## src/rtl/rca8b_display_pkg.sv

```systemverilog
// rtl/rca8b_display_pkg.sv - shared types and constants for the rca8b display driver
package rca8b_pkg;

   typedef enum logic [1:0] {
      S_IDLE  = 2'd0,
      S_SHIFT = 2'd1,
      S_DONE  = 2'd2
   } conv_state_e;

   typedef logic [3:0] bcd_digit_t;

   localparam logic [6:0] SEG_BLANK   = 7'h7F;
   localparam int         SHIFT_COUNT = 9;

   // Double-dabble correction: any nibble of 5 or more gets +3 before the shift.
   function automatic logic [11:0] dabble_adjust(input logic [11:0] w);
      logic [11:0] r;
      for (int i = 0; i < 3; i++) begin
         r[i*4 +: 4] = (w[i*4 +: 4] >= 4'd5) ? (w[i*4 +: 4] + 4'd3) : w[i*4 +: 4];
      end
      return r;
   endfunction

endpackage

```

## src/rtl/rca8b_display_seg7.sv

```systemverilog
// rtl/rca8b_display_seg7.sv - BCD digit to active-low {g..a} segment decoder
module seg7_decode
   import rca8b_pkg::*;
(
   input  bcd_digit_t  digit,
   output logic [6:0]  seg
);

   always_comb begin
      seg = SEG_BLANK;
      case (digit)
         4'd0:    seg = 7'b1000000;
         4'd1:    seg = 7'b1111001;
         4'd2:    seg = 7'b0100100;
         4'd3:    seg = 7'b0110000;
         4'd4:    seg = 7'b0011001;
         4'd5:    seg = 7'b0010010;
         4'd6:    seg = 7'b0000010;
         4'd7:    seg = 7'b1111000;
         4'd8:    seg = 7'b0000000;
         4'd9:    seg = 7'b0010000;
         default: seg = SEG_BLANK;
      endcase
   end

endmodule

```

## src/rtl/rca8b_display.sv

```systemverilog
// rtl/rca8b_display.sv - 9-bit adder result to BCD, multiplexed onto a 4-digit seven-segment display
// Optional leading-zero blanking: define RCA8B_DISP_LEADZERO_BLANK_EN.
module rca8b_display
   import rca8b_pkg::*;
#(
   parameter int REFRESH_DIV = 50000
) (
   input  logic        clk,
   input  logic        rst,
   input  logic [7:0]  sum,
   input  logic        cout,
   output logic [11:0] bcd,
   output logic        busy,
   output logic [3:0]  an,
   output logic [6:0]  seg,
   output logic        dp
);

   localparam int RW = (REFRESH_DIV > 2) ? $clog2(REFRESH_DIV) : 1;

   logic [8:0]  v;
   logic [8:0]  last_v_q, last_v_d;
   logic [8:0]  shreg_q, shreg_d;
   logic [11:0] work_q, work_d;
   logic [11:0] work_adj;
   logic [3:0]  cnt_q, cnt_d;
   logic [11:0] bcd_q, bcd_d;
   logic        busy_q, busy_d;
   conv_state_e state_q, state_d;

   logic [RW-1:0] rcnt_q, rcnt_d;
   logic [1:0]    dig_q, dig_d;
   logic [3:0]    an_q, an_d;
   logic [6:0]    seg_q, seg_d;
   bcd_digit_t    nib;
   logic [6:0]    dec_seg;

   assign v        = {cout, sum};
   assign work_adj = dabble_adjust(work_q);

   always_comb begin
      state_d  = state_q;
      last_v_d = last_v_q;
      shreg_d  = shreg_q;
      work_d   = work_q;
      cnt_d    = cnt_q;
      bcd_d    = bcd_q;
      busy_d   = busy_q;
      case (state_q)
         S_IDLE: begin
            if (v != last_v_q) begin
               last_v_d = v;
               shreg_d  = v;
               work_d   = 12'h000;
               cnt_d    = 4'd0;
               busy_d   = 1'b1;
               state_d  = S_SHIFT;
            end
         end
         S_SHIFT: begin
            work_d  = {work_adj[10:0], shreg_q[8]};
            shreg_d = {shreg_q[7:0], 1'b0};
            cnt_d   = cnt_q + 4'd1;
            if (cnt_q == 4'(SHIFT_COUNT - 1)) begin
               state_d = S_DONE;
            end
         end
         S_DONE: begin
            bcd_d   = work_q;
            busy_d  = 1'b0;
            state_d = S_IDLE;
         end
         default: state_d = S_IDLE;
      endcase
   end

   always_comb begin
      rcnt_d = rcnt_q + 1'b1;
      dig_d  = dig_q;
      if (rcnt_q == RW'(REFRESH_DIV - 1)) begin
         rcnt_d = '0;
         dig_d  = dig_q + 2'd1;
      end
   end

   // Blank positions are fed to the decoder as 4'hF, which it renders as all-off.
   always_comb begin
      nib = 4'hF;
      case (dig_q)
         2'd0: nib = bcd_q[3:0];
         2'd1: begin
            nib = bcd_q[7:4];
`ifdef RCA8B_DISP_LEADZERO_BLANK_EN
            if (bcd_q[11:8] == 4'd0 && bcd_q[7:4] == 4'd0) nib = 4'hF;
`endif
         end
         2'd2: begin
            nib = bcd_q[11:8];
`ifdef RCA8B_DISP_LEADZERO_BLANK_EN
            if (bcd_q[11:8] == 4'd0) nib = 4'hF;
`endif
         end
         default: nib = 4'hF;
      endcase
   end

   seg7_decode u_seg7_decode (
      .digit (nib),
      .seg   (dec_seg)
   );

   always_comb begin
      an_d  = ~(4'b0001 << dig_q);
      seg_d = dec_seg;
   end

   always_ff @(posedge clk) begin
      if (rst) begin
         state_q  <= S_IDLE;
         last_v_q <= '0;
         shreg_q  <= '0;
         work_q   <= '0;
         cnt_q    <= '0;
         bcd_q    <= 12'h000;
         busy_q   <= 1'b0;
         rcnt_q   <= '0;
         dig_q    <= 2'd0;
         an_q     <= 4'b1110;
         seg_q    <= 7'b1000000;
      end else begin
         state_q  <= state_d;
         last_v_q <= last_v_d;
         shreg_q  <= shreg_d;
         work_q   <= work_d;
         cnt_q    <= cnt_d;
         bcd_q    <= bcd_d;
         busy_q   <= busy_d;
         rcnt_q   <= rcnt_d;
         dig_q    <= dig_d;
         an_q     <= an_d;
         seg_q    <= seg_d;
      end
   end

   assign bcd  = bcd_q;
   assign busy = busy_q;
   assign an   = an_q;
   assign seg  = seg_q;
   assign dp   = 1'b1;

endmodule

```

## config.mk

```make
export PLATFORM = asap7
export DESIGN_NAME = rca8b_display
export DESIGN_NICKNAME = d
export VERILOG_FILES = /design/src/rtl/rca8b_display_pkg.sv /design/src/rtl/rca8b_display_seg7.sv /design/src/rtl/rca8b_display.sv
export SDC_FILE = /design/constraint.sdc
export NUM_CORES = 1
export LEC_CHECK = 0
export ABC_AREA = 1
export BUFFER_PORTS_ARGS = -buffer_cell BUFx3_ASAP7_75t_R
export CORE_MARGIN = 1
export CORE_UTILIZATION = 55
export CORNER = BC
export DETAILED_ROUTE_END_ITERATION = 16
export HOLD_SLACK_MARGIN = 5.0
export PLACE_DENSITY_LB_ADDON = 0.3
export REMOVE_ABC_BUFFERS = 1
export SKIP_CTS_REPAIR_TIMING = 1
export SLEW_MARGIN = 0
export SYNTH_ARGS = -nofsm -noshare
export SYNTH_HDL_FRONTEND = slang
export SYNTH_SLANG_ARGS = --single-unit
```

## constraint.sdc

```tcl
# times in ps, capacitances in fF
create_clock -name clk -period 400 [get_ports clk]
set_clock_uncertainty 10 [all_clocks]
set_input_delay 80 -clock clk [delete_from_list [all_inputs] [get_ports clk]]
set_output_delay 80 -clock clk [all_outputs]
set_load 1 [all_outputs]
```

==> summary.md <==
| Metric | Value |
|---|---|
| Status | `completed` |
| DRC | `0` |
| Core footprint | `117 um2` |
| Worst Tran Pin Value | `155 ps` |
| Routed via count | `4079` |
| Total die area | `167 um2` |
| Post-layout minimum cycle time | `270 ps` |
| Synth area leader | `DFFHQNx1` |
| WL M3 | `503 um` |
| Share of the synthesized area in the top cell type | `0.346` |
| Sequential-to-total area share from yosys stat | `0.346` |
| Ys async rst share | `0` |
| Endpoints failing setup | `0` |
| Port-buffer cells | `34` |
| Area Growth Syn to Fin | `7.55%` |
| Syn Std Cell Area | `65.7 um2` |
| Main synth FF type | `DFFHQNx1` |
| Achievable frequency | `3700 MHz` |
| Drt wl/cell | `1.60 um` |
| Post-synthesis xor/xnor area fraction | `0.0444` |
| First-pass GRT wire length | `1720 um` |
| Worst Setup End Kind | `flip-flop` |
| Cell count after synthesis | `520` |
| Largest net degree at the start of global routing | `33` |
| I/O Pins | `36` |
| Sequential power share | `0.515` |
| GRT Total Usage | `0.0787` |
| Commonest non-fill, non-tap cell in the layout | `INVx1` |
| HPWL Detailed | `749 um` |
| CTS Buf Count | `9` |
| Drt total wl | `1000 um` |
| Routability cong. | `0.545` |
| Hold Fails Final Rpt | `0` |
| Initial DRC Count | `101` |
| Post-DRT Antenna Nets | `0` |
| Most frequent cells in the layout | `INVx1 (84), DFFHQNx1 (78), NAND2x1 (53), NOR2x1 (43), OAI21x1 (39)` |
| Overflow after GRT | `0` |
| P_int | `443 uW` |
| Kind of critical path | `reg2reg` |
| Share of cells above drive strength 1 | `0.235` |
| TritonCTS clock tree | `built` |
| CTS root buf | `BUFx4` |
| RSZ-0062 raised after global routing | `false` |
| Synth unique cells | `35` |
| Rows | `40` |
| WP data arrival | `300 ps` |
| Worst EP required | `430 ps` |
| Clk slew on worst S/H paths | `19 ps` |
| Synth Register Bits | `78` |
| Worst Path Max Fanout | `25` |
| Compound-Gate Fraction of Synth Area | `0.219` |
| Combinational share of power | `0.124` |
| Hold Crit Class | `reg2reg` |
| Drt first pass iters | `4` |
| Nets | `554` |
| Number of global-route vias before repair | `3944` |
| Die height | `12.9 um` |
| Leakage | `44.4 nW` |
| Clock Latency Late Sink | `48 ps` |
| Clock Power Share | `0.361` |
| Number of diodes | `0` |
| Max Cap Violations | `0` |
| P per Cell Area | `8440 nW/um2` |
| WHS | `27.0 ps` |
| Peak supply drop | `0.00369 V` |
| Switching part of the total | `0.257` |
| Clk buf depth | `2` |
| Pins Over Slew Limit | `0` |
| Rel. slew slack | `0.514` |
| Via/cell ratio | `6.50` |
| Mean Syn Cell Area | `0.126 um2` |
| Period utilization | `0.676` |
| Sink Count | `78` |
| Final instance area | `70.6 um2` |
| TNS Setup | `0 ps` |
| Synthesis Warnings | `1` |
| Starting Density | `0.560` |
| Synthesized-area fraction occupied by adder cells | `0` |
| M4 wire len | `67 um` |
| Simple-gate share of the synthesized area | `0.285` |
| P_sw | `153 uW` |
| Largest family of logic cells by synthesized area | `simple AND/OR/NAND/NOR gates` |
| CP Launch Type | `flip-flop` |
| M2 Wirelength | `403 um` |
| Die Wd | `12.9 um` |
| Htree depth | `3` |
| Placed inst area | `68.7 um2` |
| Area contributors post-synth | `DFFHQNx1 (35%), NAND2x1 (7.1%), OAI21x1 (6.9%), AOI21x1 (6.0%), NOR2x1 (5.7%)` |
cell families (layout without fill, tap and decap cells):
group	Yosys count	after routing
buffers and inverters	118	146
XOR/XNOR	18	18
other	1	1
flip-flops	78	78
AND/OR/NAND/NOR	176	176
AO/OA/AOI/OAI	129	129
per-layer routing:
metal	GRT usage	vias up	part of all wire
M6	0	0	0
M3	0.160	149	0.50
M1	-	1695	-
M2	0.173	2214	0.40
M5	0.0308	0	0.028
M4	0.0207	21	0.067
M7	0	-	0
cell usage after synthesis (all sizes together) (3+ instances only):
cell type  count
AND3          23
NOR2          48
OAI21         39
DFFHQN        78
OA211         12
XNOR2         11
NAND3         16
AO21          30
AOI21         34
OR4            9
INV           93
AND2          15
NOR3           4
NAND2         58
AOI22          3
BUF           25
OA21           6
XOR2           7
OAI22          4
AND4           3
final cells by class:
type / count / area [um2]
Clock buffer: 15 / 1.85
Multi-Input combinational cell: 323 / 36.0
Tie cell: 1 / 0.0437
Inverter: 93 / 4.30
Timing Repair Buffer: 37 / 3.24
Sequential cell: 78 / 22.7
Tap cell: 80 / 2.33
Clock inverter: 1 / 0.0729
Fill cell: 642 / 46.6
final timing paths:
path | from | to | slack [ps] | cells after the start
max | state_q[1]$_SDFFE_PP0P_ | busy$_SDFFE_PP0P_ | 130 | 6
min | work_q[3]$_SDFFE_PP0P_ | work_q[3]$_SDFFE_PP0P_ | 27 | 1
max reg2reg | state_q[1]$_SDFFE_PP0P_ | busy$_SDFFE_PP0P_ | 130 | 6
min reg2reg | work_q[3]$_SDFFE_PP0P_ | work_q[3]$_SDFFE_PP0P_ | 27 | 1
state kept, by name (all words and copies together), names as in the netlist:
register,cells
an,4
bcd,12
busy,1
cnt_q,4
dig_q,2
last_v_q,9
rcnt_q,16
seg,7
shreg_q,9
state_q,2
work_q,12
through the flow:
step	std cells	util	total power [mW]	setup slack (ps)
6_report	628	0.602	0.596	130
3_5_place_dp	612	0.586	0.392	130
2_1_floorplan	495	-	0.378	107
5_1_grt	628	0.602	0.612	122
3_3_place_gp	612	0.586	0.391	131
4_1_cts	628	0.602	0.599	136
power groups by stage:
stage               Clock, mW  Combinational, mW  Sequential, mW
finish                  0.215             0.0738           0.307
global route            0.227             0.0774           0.308
CTS                     0.217             0.0742           0.308
detailed placement          0             0.0740           0.318
global placement            0             0.0732           0.318
floorplan                   0             0.0599           0.318
critical path: stages (launching register included):
cell and delay, ps:
DFFHQNx1 38, BUFx3 29, INVx2 14, BUFx3 32
NAND2x1 79, AND3x1 34, AO21x1 12
No activity file was read; power rests on OpenSTA's default activity.
